===== src/rtl/v_alu_seq_pkg.sv =====
// Shared constants for the vector ALU sequencer: function codes, lane width
// and the sequencer state encoding.
package v_alu_pkg;

  localparam int FS_W   = 5;
  localparam int LANE_W = 8;

  localparam logic [FS_W-1:0] ADDUS  = 5'h00;
  localparam logic [FS_W-1:0] MULADD = 5'h01;
  localparam logic [FS_W-1:0] MULEI  = 5'h02;
  localparam logic [FS_W-1:0] MULOI  = 5'h03;
  localparam logic [FS_W-1:0] MRGLO  = 5'h06;
  localparam logic [FS_W-1:0] MRGHI  = 5'h07;
  localparam logic [FS_W-1:0] VPACK  = 5'h08;
  localparam logic [FS_W-1:0] VCMPE  = 5'h09;
  localparam logic [FS_W-1:0] VCLTU  = 5'h0A;
  localparam logic [FS_W-1:0] PASS_S = 5'h0B;

  typedef enum logic [2:0] {
    ST_IDLE    = 3'd0,
    ST_READ    = 3'd1,
    ST_LOAD_ST = 3'd2,
    ST_LOAD_C  = 3'd3,
    ST_EXEC    = 3'd4,
    ST_WB      = 3'd5
  } state_t;

  // Only MULADD needs the third operand; reserved codes fall through as non-MULADD.
  function automatic logic is_muladd(input logic [FS_W-1:0] fs);
    return fs == MULADD;
  endfunction

endpackage


===== src/rtl/v_alu_seq_if.sv =====
// Command and writeback handshakes of the vector ALU sequencer.
interface v_alu_seq_if
  import v_alu_pkg::*;
#(
  parameter int AW = 5,
  parameter int DW = 64
);
  logic            cmd_valid;
  logic            cmd_ready;
  logic [FS_W-1:0] cmd_fs;
  logic [AW-1:0]   cmd_s;
  logic [AW-1:0]   cmd_t;
  logic [AW-1:0]   cmd_c;
  logic [AW-1:0]   cmd_d;

  logic            wb_valid;
  logic            wb_ready;
  logic [AW-1:0]   wb_addr;
  logic [DW-1:0]   wb_data;

  modport master (
    output cmd_valid, cmd_fs, cmd_s, cmd_t, cmd_c, cmd_d, wb_ready,
    input  cmd_ready, wb_valid, wb_addr, wb_data
  );

  modport slave (
    input  cmd_valid, cmd_fs, cmd_s, cmd_t, cmd_c, cmd_d, wb_ready,
    output cmd_ready, wb_valid, wb_addr, wb_data
  );
endinterface


===== src/rtl/v_alu_seq.sv =====
// Vector ALU sequencer: fetches operands from the register file, feeds the
// combinational ALU from registers and retires the result with backpressure.
module v_alu_seq
  import v_alu_pkg::*;
#(
  parameter int AW = 5,
  parameter int DW = 64,
  parameter int CW = 16
) (
  input  logic            clk,
  input  logic            reset_n,
  v_alu_seq_if.slave      bus,
  output logic [AW-1:0]   rf_ra_addr,
  output logic [AW-1:0]   rf_rb_addr,
  input  logic [DW-1:0]   rf_ra_data,
  input  logic [DW-1:0]   rf_rb_data,
  output logic [DW-1:0]   alu_s,
  output logic [DW-1:0]   alu_t,
  output logic [DW-1:0]   alu_c,
  output logic [FS_W-1:0] alu_fs,
  input  logic [DW-1:0]   alu_y,
  output logic            busy,
  output logic [CW-1:0]   op_count
);

  state_t        state_q, state_d;
  logic [AW-1:0] c_q, d_q;
  logic          wb_valid_q;
  logic [AW-1:0] wb_addr_q;
  logic [DW-1:0] wb_data_q;

  assign bus.cmd_ready = (state_q == ST_IDLE);
  assign busy          = (state_q != ST_IDLE);
  assign bus.wb_valid  = wb_valid_q;
  assign bus.wb_addr   = wb_addr_q;
  assign bus.wb_data   = wb_data_q;

  always_ff @(posedge clk or negedge reset_n) begin
    if (!reset_n) state_q <= ST_IDLE;
    else          state_q <= state_d;
  end

  always_comb begin
    state_d = state_q;
    case (state_q)
      ST_IDLE:    if (bus.cmd_valid) state_d = ST_READ;
      ST_READ:    state_d = ST_LOAD_ST;
      ST_LOAD_ST: state_d = is_muladd(alu_fs) ? ST_LOAD_C : ST_EXEC;
      ST_LOAD_C:  state_d = ST_EXEC;
      ST_EXEC:    state_d = ST_WB;
      ST_WB:      if (bus.wb_ready) state_d = ST_IDLE;
      default:    state_d = ST_IDLE;
    endcase
  end

  // alu_fs doubles as the latched command function for the whole operation.
  always_ff @(posedge clk or negedge reset_n) begin
    if (!reset_n) begin
      rf_ra_addr <= '0;
      rf_rb_addr <= '0;
      c_q        <= '0;
      d_q        <= '0;
      alu_s      <= '0;
      alu_t      <= '0;
      alu_c      <= '0;
      alu_fs     <= '0;
      wb_valid_q <= 1'b0;
      wb_addr_q  <= '0;
      wb_data_q  <= '0;
      op_count   <= '0;
    end else begin
      case (state_q)
        ST_IDLE: if (bus.cmd_valid) begin
          alu_fs     <= bus.cmd_fs;
          rf_ra_addr <= bus.cmd_s;
          rf_rb_addr <= bus.cmd_t;
          c_q        <= bus.cmd_c;
          d_q        <= bus.cmd_d;
        end
        // Port A has already sampled S on this edge, so it is free for C.
        ST_READ: if (is_muladd(alu_fs)) rf_ra_addr <= c_q;
        ST_LOAD_ST: begin
          alu_s <= rf_ra_data;
          alu_t <= rf_rb_data;
          if (!is_muladd(alu_fs)) alu_c <= '0;
        end
        ST_LOAD_C: alu_c <= rf_ra_data;
        ST_EXEC: begin
          wb_data_q  <= alu_y;
          wb_addr_q  <= d_q;
          wb_valid_q <= 1'b1;
        end
        ST_WB: if (bus.wb_ready) begin
          wb_valid_q <= 1'b0;
          op_count   <= op_count + CW'(1);
        end
        default: ;
      endcase
    end
  end

endmodule


===== src/flat_wrapper.sv =====
// flat-port wrapper written by rule: the top's interface ports become plain ports
module v_alu_seq_flat import v_alu_pkg::*;
#(
  parameter int AW = 5,
  parameter int DW = 64,
  parameter int CW = 16
)
  (clk, reset_n, rf_ra_addr, rf_rb_addr, rf_ra_data, rf_rb_data, alu_s, alu_t, alu_c, alu_fs, alu_y, busy, op_count, bus_cmd_valid, bus_cmd_fs, bus_cmd_s, bus_cmd_t, bus_cmd_c, bus_cmd_d, bus_wb_ready, bus_cmd_ready, bus_wb_valid, bus_wb_addr, bus_wb_data);
  v_alu_seq_if #(.AW(AW), .DW(DW)) bus_i ();
  input  logic clk;
  input  logic reset_n;
  output logic [AW-1:0] rf_ra_addr;
  output logic [AW-1:0] rf_rb_addr;
  input  logic [DW-1:0] rf_ra_data;
  input  logic [DW-1:0] rf_rb_data;
  output logic [DW-1:0] alu_s;
  output logic [DW-1:0] alu_t;
  output logic [DW-1:0] alu_c;
  output logic [FS_W-1:0] alu_fs;
  input  logic [DW-1:0] alu_y;
  output logic busy;
  output logic [CW-1:0] op_count;
  input wire logic [$bits(bus_i.cmd_valid)-1:0] bus_cmd_valid;
  input wire logic [$bits(bus_i.cmd_fs)-1:0] bus_cmd_fs;
  input wire logic [$bits(bus_i.cmd_s)-1:0] bus_cmd_s;
  input wire logic [$bits(bus_i.cmd_t)-1:0] bus_cmd_t;
  input wire logic [$bits(bus_i.cmd_c)-1:0] bus_cmd_c;
  input wire logic [$bits(bus_i.cmd_d)-1:0] bus_cmd_d;
  input wire logic [$bits(bus_i.wb_ready)-1:0] bus_wb_ready;
  output wire logic [$bits(bus_i.cmd_ready)-1:0] bus_cmd_ready;
  output wire logic [$bits(bus_i.wb_valid)-1:0] bus_wb_valid;
  output wire logic [$bits(bus_i.wb_addr)-1:0] bus_wb_addr;
  output wire logic [$bits(bus_i.wb_data)-1:0] bus_wb_data;
  assign bus_i.cmd_valid = bus_cmd_valid;
  assign bus_i.cmd_fs = bus_cmd_fs;
  assign bus_i.cmd_s = bus_cmd_s;
  assign bus_i.cmd_t = bus_cmd_t;
  assign bus_i.cmd_c = bus_cmd_c;
  assign bus_i.cmd_d = bus_cmd_d;
  assign bus_i.wb_ready = bus_wb_ready;
  assign bus_cmd_ready = bus_i.cmd_ready;
  assign bus_wb_valid = bus_i.wb_valid;
  assign bus_wb_addr = bus_i.wb_addr;
  assign bus_wb_data = bus_i.wb_data;
  v_alu_seq #(.AW(AW), .DW(DW), .CW(CW)) u_core (.clk(clk), .reset_n(reset_n), .bus(bus_i), .rf_ra_addr(rf_ra_addr), .rf_rb_addr(rf_rb_addr), .rf_ra_data(rf_ra_data), .rf_rb_data(rf_rb_data), .alu_s(alu_s), .alu_t(alu_t), .alu_c(alu_c), .alu_fs(alu_fs), .alu_y(alu_y), .busy(busy), .op_count(op_count));
endmodule

===== config.mk =====
export PLATFORM = ihp-sg13g2
export DESIGN_NAME = v_alu_seq_flat
export DESIGN_NICKNAME = d
export VERILOG_FILES = /design/src/rtl/v_alu_seq_pkg.sv /design/src/rtl/v_alu_seq_if.sv /design/src/rtl/v_alu_seq.sv /design/src/flat_wrapper.sv
export SDC_FILE = /design/constraint.sdc
export NUM_CORES = 1
export LEC_CHECK = 0
export ABC_CLOCK_PERIOD_IN_PS = 1020
export BUFFER_PORTS_ARGS = -buffer_cell sg13g2_buf_2
export CORE_ASPECT_RATIO = 1.2
export CORE_MARGIN = 18
export CORE_UTILIZATION = 41
export DETAILED_ROUTE_END_ITERATION = 6
export PLACE_DENSITY = 0.72
export SLEW_MARGIN = 10
export SYNTH_ARGS = -nofsm -noshare
export SYNTH_HDL_FRONTEND = slang
export SYNTH_SLANG_ARGS = --single-unit
export TNS_END_PERCENT = 10

===== constraint.sdc =====
create_clock -name clk -period 1.02 [get_ports clk]
set_input_delay 0.102 -clock clk [delete_from_list [all_inputs] [get_ports clk]]
set_output_delay 0.102 -clock clk [all_outputs]
set_load 0.02 [all_outputs]

# Word-level counts from Yosys, hierarchy flattened
# Index checks and enable logic that the tools add are counted.
word_totals:
  register_bits: 306
  in_bits: 221
  output_inout_bits: 295
  wordCells: 46
classes:
  add_sub_neg: 1
  n_eq_ne: 10
  n_mux: 11
  reduce_logical: 11
ops:
  columns: ["cell", "n"]
  rows:
  - ["64-bit one-hot mux with 2 select lines", 1]
  - ["64-bit 2-to-1 mux", 1]
  - ["3-bit one-hot mux with 6 select lines", 1]
  - ["16-bit by 1-bit adder with 16-bit output, second input constant", 1]
  - ["5-bit 2-to-1 mux", 2]
  - ["5-bit one-hot mux with 2 select lines", 1]
  - ["2-bit AND reduction", 5]
  - ["3-bit 2-to-1 mux", 3]
  - ["3-bit by 2-bit == test with 1-bit output, second input constant", 2]
  - ["3-bit == test, second input constant", 2]
  - ["2-bit inequality test, second input constant", 3]
  - ["2-bit nonzero test", 3]
  - ["5-bit by 1-bit == test with 1-bit output, second input constant", 1]
  - ["3-bit by 1-bit == test with 1-bit output, second input constant", 1]
  - ["3-bit zero test", 1]
  - ["3-bit AND reduction", 1]
  - ["3-bit nonzero test", 1]
  - ["2-bit by 1-bit inequality test with 1-bit output, second input constant", 1]
  - ["1-bit one-hot mux with 2 select lines", 1]
  - ["1-bit 2-to-1 mux", 1]

# Depth between registers and ports, before layout
# Gate-level depths: netlist of the first run.
logic_depth:
  ltp_word: 3
  depth_mapped: 7
  mapped_depth_nobuf: 4

# Worst setup path before layout of the first run
# Ideal clock, no wire load.
synth_timing:
  kind: "register to register"
  startpoint: "register u_core.state_q[2]"
  endpoint: "register u_core.alu_fs[0]"
  setup_ns: 0.119
  arrival_ns: 0.924
  required_ns: 0.901
  path_slack_ns: -0.023
  path_stages_with_launch: 6
  path_buffers: 2
  period_less_slack_ns: 1.043
  cell_sequence: "dfrbpq_1 buf_16 nor3_2 nand2_2 buf_8 mux2_1"
synth_between:
  elab_chain_cells: 2
synth_rtl:
  columns: ["item", "line_no", "source"]
  rows:
  - ["start: declaration", "v_alu_seq.sv:26", "state_t state_q, state_d;"]
  - ["start signal: assignment", "v_alu_seq.sv:40", "else state_q <= state_d;"]
  - ["3-bit zero test", null, null]
  - ["net bus_cmd_ready", "flat_wrapper.sv:30", "output wire logic [$bits(bus_i.cmd_ready)-1:0] bus_cmd_ready;"]
  - ["2-bit AND reduction (no line)", null, null]
  - ["end signal: assignment", "v_alu_seq.sv:74", "alu_fs <= bus.cmd_fs;"]
  - ["end: declaration", "v_alu_seq.sv:20", "output logic [FS_W-1:0] alu_fs,"]
# The timed path passes the listed nets, and every way through them passes these cells.
# A chain may end at the register's enable or synchronous reset.

# Worst setup path in the final report of the first run
layout_timing:
  startpoint: "register u_core.state_q[1]"
  endpoint: "register u_core.op_count[4]"
layout_between:
  elab_chain_cells: 2
layout_rtl:
  columns: ["item", "line_no", "source"]
  rows:
  - ["3-bit == test", "v_alu_seq.sv:72", "case (state_q)"]
  - ["2-bit AND reduction (no line)", null, null]
  - ["end signal: assignment", "v_alu_seq.sv:95", "op_count <= op_count + CW'(1);"]
  - ["end: declaration", "v_alu_seq.sv:23", "output logic [CW-1:0] op_count"]
# No other way between the ends.

==> results.cfg, run 1 <==
[yosys]
synth-simple-area-share = 0.0485
syn-cell-area_mm2 = 0.0221
ys_ff_latch = 306
synth-compound-area-share = 0.0422
synthCells = 785
synth_comb_area_leader = multiplexers
synth_top_area_share = 0.678
synth_nets = 1006
ys_seq_area_frac = 0.678
synth_most_common_cell = dfrbpq_1
ys_top_cells_by_area = dfrbpq_1 68%, mux2_1 18%, a21o_1 3.7%
ys_warn_count = 1
post_synth.cell_area_avg_um2 = 28.2
synth_ff_type = dfrbpq_1
yosysUniqueCellTypes = 28
synthMuxAreaShare = 0.179
synthTopCellsByCount = 306 x dfrbpq_1, 218 x mux2_1, 67 x and2_1
synthXorXnorAreaFrac = 0.0105
yosysTopAreaCell = dfrbpq_1

[cts]
clockBufferDepth = 3
h-tree-depth = 3
cts_root_buf = buf_8
clkTransAtPathRegs_ps = 30
clk_latency_ps = 310
cts_sinks = 306
cts_buffers = 48
cts_tree = done

[layout]
layout-drive-gt1-share = 0.412
fin_cells = 1725
n_fill_cell = 2213
final_core_util = 0.646
syn_to_final_growth_pct = 56.6
nets = 1946
diodes = 0

[drt]
drt_iter0_drc = 704
drt-wirelength-per-cell_um = 38.3
drc = 0
wl_metal3_mm = 26.6
wl_metal2_mm = 36.8
ant_nets = 0
routed_via_density = 5.96
vias = 10300
wirelength_mm = 66.0
drtPass1Iterations = 5
wl_metal4_mm = 2.55

[job]
cap_violations = 0

[timing]
min_period_over_period = 1.11
slew_viol_final = 0
drv_fanout = 0
slew_headroom = 0.907
max_freq_ghz = 0.884
period_needed_ps = 1130
fin_skew_ps = 8.51
grt_setup_unrepaired = true
setup_viol = 87
tightest_slew_ps = 232
hold_viol = 0
setup_slack_ps = -111

[setup_path]
cp-start-kind = flop
crit_type = flop to flop
path_max_fanout = 8
cp_num_buf_inv = 2
critPathTopFamily = simple AND/OR/NAND/NOR gates
cpPeakStageDelay_ps = 200
path_cells = nand2b_2 -> buf_4 -> nor3_2 -> buf_8 -> nand4_1 -> xnor2_1
critPathCaptureType = flop
critPathRequiredTime_ps = 1200
arrival_ps = 1310
crit_slowest_cell = nand4_1

[power]
ir_worst_vdd_mv = 14.4
sw_frac_of_total = 0.263
p_per_area_mw_per_mm2 = 1560
seqPwrFrac = 0.490
p_int_mw = 39.8
p_clk_frac = 0.186
combPwrFrac = 0.324
p_leak_nw = 1600
switching_power_mw = 14.2

[placed_design]
dp.cells = 1437
hpwl_mm = 43.9
globalplace.congestion = 0.597
port_buffers = 515

[floorplanning]
tap_cells = 0
dieArea_mm2 = 0.0720
start_util = 0.412
core_area_mm2 = 0.0536
die_h_um = 290
io_pins = 516
die_w_um = 248
rows = 67

[hold_path]
hold_path.class = primary input to flop

[run_status]
violations = negative setup slack
status = complete, but fails checks

[grt]
grt_pass1_wl_mm = 92.1
track_usage = 0.114
antenna_found_initial = 0
grt_max_degree = 9
grt_pass1_vias = 10700
grt_overflow = 0
## cell families (layout without fill, tap and decap cells)
kind of cell    count (synthesis)  after routing
mux                           218            218
flops                         306            306
compound gates                 73             73
buf+inv                        58            998
xor+xnor                       16             16
simple gates                  114            114
## layout make-up
cell class | instances | area [µm²] | area share
timing repair buffer | 934 | 11200 | 0.324
clock buffer | 50 | 2070 | 0.0599
multi-input combinational | 421 | 6230 | 0.180
sequential | 306 | 15000 | 0.433
inverter | 14 | 78.0 | 0.00225
## registers in the layout (all words and copies together) (netlist names), 16 cells and up
signal,flops
u_core.alu_c,64
u_core.op_count,16
u_core.alu_s,64
u_core.alu_t,64
u_core.bus.wb_data,64
## cell usage in the layout (no fill, tap or decap), drive strengths merged
cell         synthesis  layout
o21ai                1       1
a22oi                1       1
dfrbpq             306     306
nor3                 4       4
a21o                65      65
mux2               218     218
nand2               11      11
and3                 1       1
nand2b               1       1
nand4                7       7
buf                 44     769
nor4                 1       1
dlygate4sd3          0     215
xor2                 4       4
inv                 14      14
xnor2               12      12
and2                67      67
nor2                10      10
nor2b                3       3
and4                 3       3
a221oi               5       5
nand3                6       6
a21oi                1       1
## stage by stage
stage          area [µm²]  power (mW)  TNS (ps)  setup slack (ps)  hold slack [ps]
2_1_floorplan       22100        34.8      -266             -13.0              199
3_3_place_gp        28100        41.5    -17810              -154              266
3_5_place_dp        28100        41.8    -20140              -228              270
4_1_cts             34000        52.8     -1180             -55.5             14.5
5_1_grt             34600        55.9    -10360              -176             4.96
6_report            34600        54.1     -1340              -111             29.6
## final timing paths
check                                          from                endpoint  slack, ps  cells past startpoint
worst max-delay path              u_core.state_q[1]      u_core.op_count[4]       -110                      6
worst min-delay path                  rf_ra_data[2]         u_core.alu_s[2]         30                      2
worst max register to register    u_core.state_q[1]      u_core.op_count[4]       -110                      6
worst min register to register  u_core.op_count[15]     u_core.op_count[15]        290                      1
max in group asynchronous                   reset_n         u_core.alu_s[1]        200                      7
min in group asynchronous                   reset_n  u_core.bus.wb_data[45]        160                      3
## worst register-to-register path, stage by stage (launching register included)
cell	delay, ps
dfrbpq_2	190
nand2b_2	110
buf_4	90
nor3_2	140
buf_8	130
nand4_1	200
xnor2_1	150
## power groups by stage
stage | sequential [mW] | clock, mW | combinational, mW
finish | 26.5 | 10.0 | 17.5
global route | 26.9 | 10.5 | 18.4
CTS | 26.3 | 10.0 | 16.5
detailed placement | 26.3 | 0 | 15.5
global placement | 26.2 | 0 | 15.3
floorplan | 28.9 | 0 | 5.82
## what timing repair did
action / 4_1_cts / 5_1_grt
pin swaps: 27 / 14
endpoints found under the setup margin: 235 / 282
gates resized for setup: 40 / 54
setup buffers: 13 / 11
hold endpoints to repair: 224 / 0
hold buffers: 215 / 0
## layer usage
| layer | up-vias | share of wire | GRT usage |
|---|---|---|---|
| Metal1 | 4887 | - | - |
| Metal2 | 5080 | 0.56 | 0.302 |
| Metal3 | 311 | 0.40 | 0.162 |
| Metal4 | 0 | 0.039 | 0.00673 |
| Metal5 | - | 0 | 0 |
No activity file was read; power rests on OpenSTA's default activity.
==> run 2: changes to the inputs <==
--- a/config.mk
+++ b/config.mk
@@ -5,13 +5,13 @@
 export SDC_FILE = /design/constraint.sdc
 export NUM_CORES = 1
 export LEC_CHECK = 0
-export ABC_CLOCK_PERIOD_IN_PS = 1020
+export ABC_CLOCK_PERIOD_IN_PS = 1200
 export BUFFER_PORTS_ARGS = -buffer_cell sg13g2_buf_2
 export CORE_ASPECT_RATIO = 1.2
 export CORE_MARGIN = 18
 export CORE_UTILIZATION = 41
 export DETAILED_ROUTE_END_ITERATION = 6
-export PLACE_DENSITY = 0.72
+export PLACE_DENSITY = 0.7
 export SLEW_MARGIN = 10
 export SYNTH_ARGS = -nofsm -noshare
 export SYNTH_HDL_FRONTEND = slang
==> constraint.sdc (replaced) <==
create_clock -name clk -period 1.2 [get_ports clk]
set_input_delay 0.12 -clock clk [delete_from_list [all_inputs] [get_ports clk]]
set_output_delay 0.12 -clock clk [all_outputs]
set_load 0.02 [all_outputs]
==> run 2 against run 1 <==
The flow now finishes without violations. Critical path depth grew 3. Cell count shrank 4.1%. Maximum frequency shrank 2.2%. Die area is the same.
==> results.cfg, run 2 (same netlist as run 1, synthesis figures left out) <==
[placed_design]
dp.cells = 1395
globalplace.congestion = 0.601
dpl_cell_area_mm2 = 0.0274
port_buffers = 515
hpwl_mm = 43.1
pre_cts_slack_ps = -83.0

[grt]
grt_overflow = 0
grt_max_degree = 9
antenna_found_initial = 0
grt_pass1_vias = 10100
grt_pass1_wl_mm = 84.8
track_usage = 0.105

[setup_path]
path_max_fanout = 3
cp_num_buf_inv = 5
cp-endpoint = u_core.state_q[1]
path_cells = nor4_2 -> nand3_1 -> buf_1 -> buf_1 -> buf_1 -> buf_1 -> buf_1 -> mux2_1 -> nor2_2
worst_path_most_repeated_cell = buf_1
worstReg2RegEnd = u_core.state_q[1]
critPathRequiredTime_ps = 1370
arrival_ps = 1330
critPathCaptureType = flop
ff2ff_setup_slack_ps = 40
crit_type = flop to flop
worstSetupStartpoint = u_core.alu_fs[4]
crit_slowest_cell = dfrbpq_2
path_depth = 9
critPathTopFamily = simple AND/OR/NAND/NOR gates
rr_startpoint = u_core.alu_fs[4]
reg2regPathDepth = 9
cp-start-kind = flop
cpPeakStageDelay_ps = 190

[layout]
final_cell_area_mm2 = 0.0329
nets = 1876
syn_to_final_growth_pct = 49.0
layout-drive-gt1-share = 0.392
n_fill_cell = 2364
final_cell_mix = 543 x buf_2, 302 x dfrbpq_1, 218 x mux2_1
fin_cells = 1655
mostFrequentLayoutCell = buf_2
diodes = 0
final_core_util = 0.614

[power]
seqPwrFrac = 0.505
power.total_mw = 44.5
combPwrFrac = 0.305
p_clk_frac = 0.190
p_per_area_mw_per_mm2 = 1350
switching_power_mw = 11.7
p_int_mw = 32.8
sw_frac_of_total = 0.262
p_leak_nw = 1650
ir_worst_vdd_mv = 41.8

[timing]
period_needed_ps = 1160
slew_headroom = 0.897
setup_tns_ps = 0
max_freq_ghz = 0.864
tightest_slew_ps = 257
grt_setup_unrepaired = true
setup_viol = 0
min_period_over_period = 0.964
drv_fanout = 0
fin_skew_ps = 11.8
slew_viol_final = 0
whs_ps = 25.3
hold_viol = 0
setup_slack_ps = 43.1

[floorplanning]
dieArea_mm2 = 0.0720
die_w_um = 248
tap_cells = 0
start_util = 0.412
io_pins = 516
core_area_mm2 = 0.0536
die_h_um = 290
rows = 67

[drt]
wl_metal2_mm = 34.0
drt-wirelength-per-cell_um = 37.3
wl_metal3_mm = 26.4
routed_via_density = 5.81
wl_metal4_mm = 1.26
vias = 9616
drc = 0
ant_nets = 0
drtPass1Iterations = 4
top_layer_used = Metal5
wirelength_mm = 61.8
drt_iter0_drc = 613

[job]
cap_violations = 0

[cts]
clk_latency_ps = 310
cts_tree = done
cts_sinks = 306
cts_buffers = 48
h-tree-depth = 3
clockBufferDepth = 3
clkTransAtPathRegs_ps = 20
cts_root_buf = buf_8

[hold_path]
hold_path.class = primary input to flop

[run_status]
status = completed
## run 2: what timing repair did
action / 4_1_cts / 5_1_grt
setup buffers: 2 / 6
setup endpoints to repair: 16 / 108
hold endpoints to repair: 172 / 30
gates resized for setup: 2 / 19
pin swaps: 1 / 3
hold buffers: 172 / 30
## run 2: layout make-up
type                       instances  area [µm²]  area share
timing repair buffer             864        9580       0.291
clock buffer                      50        2070      0.0629
sequential                       306       15000       0.455
multi-input combinational        421        6210       0.188
inverter                          14        76.2     0.00231
## run 2: power groups by stage
stage | Combinational, mW | Clock [mW] | Sequential, mW
6_report | 13.5 | 8.45 | 22.5
5_1_grt | 14.3 | 8.86 | 22.8
4_1_cts | 13.1 | 8.44 | 22.3
3_5_place_dp | 12.7 | 0 | 22.4
3_3_place_gp | 12.6 | 0 | 22.3
2_1_floorplan | 4.95 | 0 | 24.6
## run 2: worst min-delay path by stage
stage,cells after the start,start,endpoint,slack (ps)
after floorplan,0,reset_n,u_core.alu_c[0],220
after global placement,1,u_core.op_count[15],u_core.op_count[15],270
after detailed placement,1,u_core.op_count[15],u_core.op_count[15],280
after CTS,2,bus_cmd_d[2],u_core.d_q[2],0.1
after global routing,2,alu_y[47],u_core.bus.wb_data[47],-10
final,3,bus_cmd_s[0],u_core.rf_ra_addr[0],30
## run 2: metal layers
layer	global-route usage	up-vias
Metal5	0	-
Metal4	0.00348	4
Metal3	0.160	186
Metal2	0.266	4692
Metal1	-	4734
## run 2: worst register-to-register path, delay by kind of cell (launching register included)
| family | cells | stage delay, ps |
|---|---|---|
| mux | 1 | 130 |
| flops | 1 | 190 |
| simple gates | 3 | 380 |
| buf+inv | 5 | 330 |
==> run 3: changes to the inputs <==
--- a/config.mk
+++ b/config.mk
@@ -5,14 +5,14 @@
 export SDC_FILE = /design/constraint.sdc
 export NUM_CORES = 1
 export LEC_CHECK = 0
-export ABC_CLOCK_PERIOD_IN_PS = 1200
+export ABC_CLOCK_PERIOD_IN_PS = 1070
 export BUFFER_PORTS_ARGS = -buffer_cell sg13g2_buf_2
 export CORE_ASPECT_RATIO = 1.2
 export CORE_MARGIN = 18
 export CORE_UTILIZATION = 41
 export DETAILED_ROUTE_END_ITERATION = 6
 export PLACE_DENSITY = 0.7
-export SLEW_MARGIN = 10
+export SLEW_MARGIN = 0
 export SYNTH_ARGS = -nofsm -noshare
 export SYNTH_HDL_FRONTEND = slang
 export SYNTH_SLANG_ARGS = --single-unit
==> constraint.sdc (replaced) <==
create_clock -name clk -period 1.07 [get_ports clk]
set_input_delay 0.107 -clock clk [delete_from_list [all_inputs] [get_ports clk]]
set_output_delay 0.107 -clock clk [all_outputs]
set_load 0.02 [all_outputs]
==> run 3 against run 2 <==
The run now ends with negative setup slack unresolved. Total power up 14%. Sequential share of layout area decreased by 1.4 points. Cell count up 3.2%. Hold slack better by 5.2 ps. Critical path depth decreased by 2. First-iteration DRC count shrank 16%. Die area stayed put. Register-to-register slack worse by 60 ps. Flip-flop and latch count unchanged. Critical path type unchanged.
==> results.cfg, run 3 (same netlist as run 1, synthesis figures left out) <==
[run_status]
status = complete, but fails checks
violations = negative setup slack

[timing]
grt_setup_unrepaired = true
period_needed_ps = 1080
tightest_slew_ps = 255
hold_viol = 0
slew_headroom = 0.898
drv_fanout = 0
max_freq_ghz = 0.923
whs_ps = 30.6
fin_skew_ps = 6.28
min_period_over_period = 1.01
slew_viol_final = 0
setup_slack_ps = -13.2
setup_viol = 13

[power]
ir_worst_vdd_mv = 28.6
p_per_area_mw_per_mm2 = 1490
p_leak_nw = 1620

[setup_path]
crit_type = flop to flop
path_cells = nor4_2 -> nand3_1 -> nand2_2 -> buf_8 -> buf_16 -> buf_16 -> a21o_1
arrival_ps = 1260
ff2ff_setup_slack_ps = -10
critPathCaptureType = flop
crit_slowest_cell = dfrbpq_2
path_max_fanout = 8
worst_path_most_repeated_cell = buf_16
cp_num_buf_inv = 3
cp-start-kind = flop
critPathRequiredTime_ps = 1250
cpPeakStageDelay_ps = 180
critPathTopFamily = simple AND/OR/NAND/NOR gates

[placed_design]
dpl_cell_area_mm2 = 0.0279
port_buffers = 515
globalplace.congestion = 0.589
hpwl_mm = 43.5

[floorplanning]
tap_cells = 0
core_area_mm2 = 0.0536
die_h_um = 290
io_pins = 516
die_w_um = 248
start_util = 0.412
dieArea_mm2 = 0.0720
rows = 67

[layout]
mostFrequentLayoutCell = buf_2
syn_to_final_growth_pct = 53.8
layout-drive-gt1-share = 0.399
n_fill_cell = 2272
diodes = 0
final_cell_mix = 549 x buf_2, 302 x dfrbpq_1, 218 x mux2_1
nets = 1929
final_cell_area_mm2 = 0.0340

[cts]
h-tree-depth = 3
clkTransAtPathRegs_ps = 30
cts_buffers = 48
clockBufferDepth = 3
cts_sinks = 306
cts_tree = done
cts_root_buf = buf_8
clk_latency_ps = 300

[job]
cap_violations = 0

[grt]
grt_pass1_wl_mm = 87.4
antenna_found_initial = 0
grt_overflow = 0
track_usage = 0.108
grt_pass1_vias = 10400
grt_max_degree = 9

[hold_path]
hold_path.class = primary input to flop

[drt]
drtPass1Iterations = 4
drc = 0
wirelength_mm = 61.9
routed_via_density = 5.77
wl_metal2_mm = 34.1
vias = 9859
drt-wirelength-per-cell_um = 36.2
top_layer_used = Metal5
drt_iter0_drc = 513
wl_metal3_mm = 26.2
wl_metal4_mm = 1.60
ant_nets = 0
run 3: cell count changes in the layout (fill, tap and decap cells not counted), moves of 2 or more:
cell	previous run	this run
dlygate4sd3_1	202	215
buf_16	41	46
buf_4	18	16
buf_1	79	87
buf_2	543	549
buf_8	31	54
run 3: per-layer routing:
metal,vias to the layer above,GRT usage
Metal2,4801,0.277
Metal4,2,0.00649
Metal5,-,0
Metal1,4849,-
Metal3,207,0.160
run 3: path summary, 6_finish.rpt:
check,start,endpoint,cells past startpoint
max,u_core.alu_fs[3],u_core.alu_c[26],7
min,rf_rb_data[39],u_core.alu_t[39],2
max reg2reg,u_core.alu_fs[3],u_core.alu_c[26],7
min reg2reg,u_core.op_count[15],u_core.op_count[15],1
max in group asynchronous,reset_n,u_core.alu_t[27],4
min in group asynchronous,reset_n,u_core.alu_c[6],2
run 3: stage by stage:
stage / TNS [ps] / instances / power [mW] / util / worst slack [ps]
detailed placement: -2450 / 1424 / 39.8 / 0.520 / -90.1
floorplan: 0 / 785 / 33.1 / - / 26.6
finish: -78.8 / 1708 / 50.7 / 0.634 / -13.2
CTS: -1.08 / 1689 / 50.0 / 0.625 / -1.08
global route: -3180 / 1708 / 52.4 / 0.634 / -76.1
global placement: -2150 / 1424 / 39.5 / 0.520 / -65.1
run 3: worst register-to-register path, stage delays in order (launching register included):
cell and delay (ps):
dfrbpq_2 180, nor4_2 160, nand3_1 180, nand2_2 70, buf_8 100, buf_16 90, buf_16 70, a21o_1 100
run 3: cell type report:
cell class,instances,area [µm²],area share
clock buffers,50,2070,0.0610
flip-flops and latches,306,15000,0.441
repair buffers,917,10600,0.313
multi-input cells,421,6200,0.182
inverters,14,78.0,0.00230
run 3: timing repair:
item,4_1_cts,5_1_grt
cloned,0,0
gates resized for setup,16,28
hold endpoints to repair,208,7
pin swaps,4,28
endpoints found under the setup margin,76,189
hold buffers,208,7
setup buffers,7,12
run 3: power breakdown:
group	switching [mW]	total, mW	internal, mW
sequential	2.01	25.1	23.1
combinational	7.79	16.1	8.35
clock	3.28	9.45	6.17
total	13.1	50.7	37.6
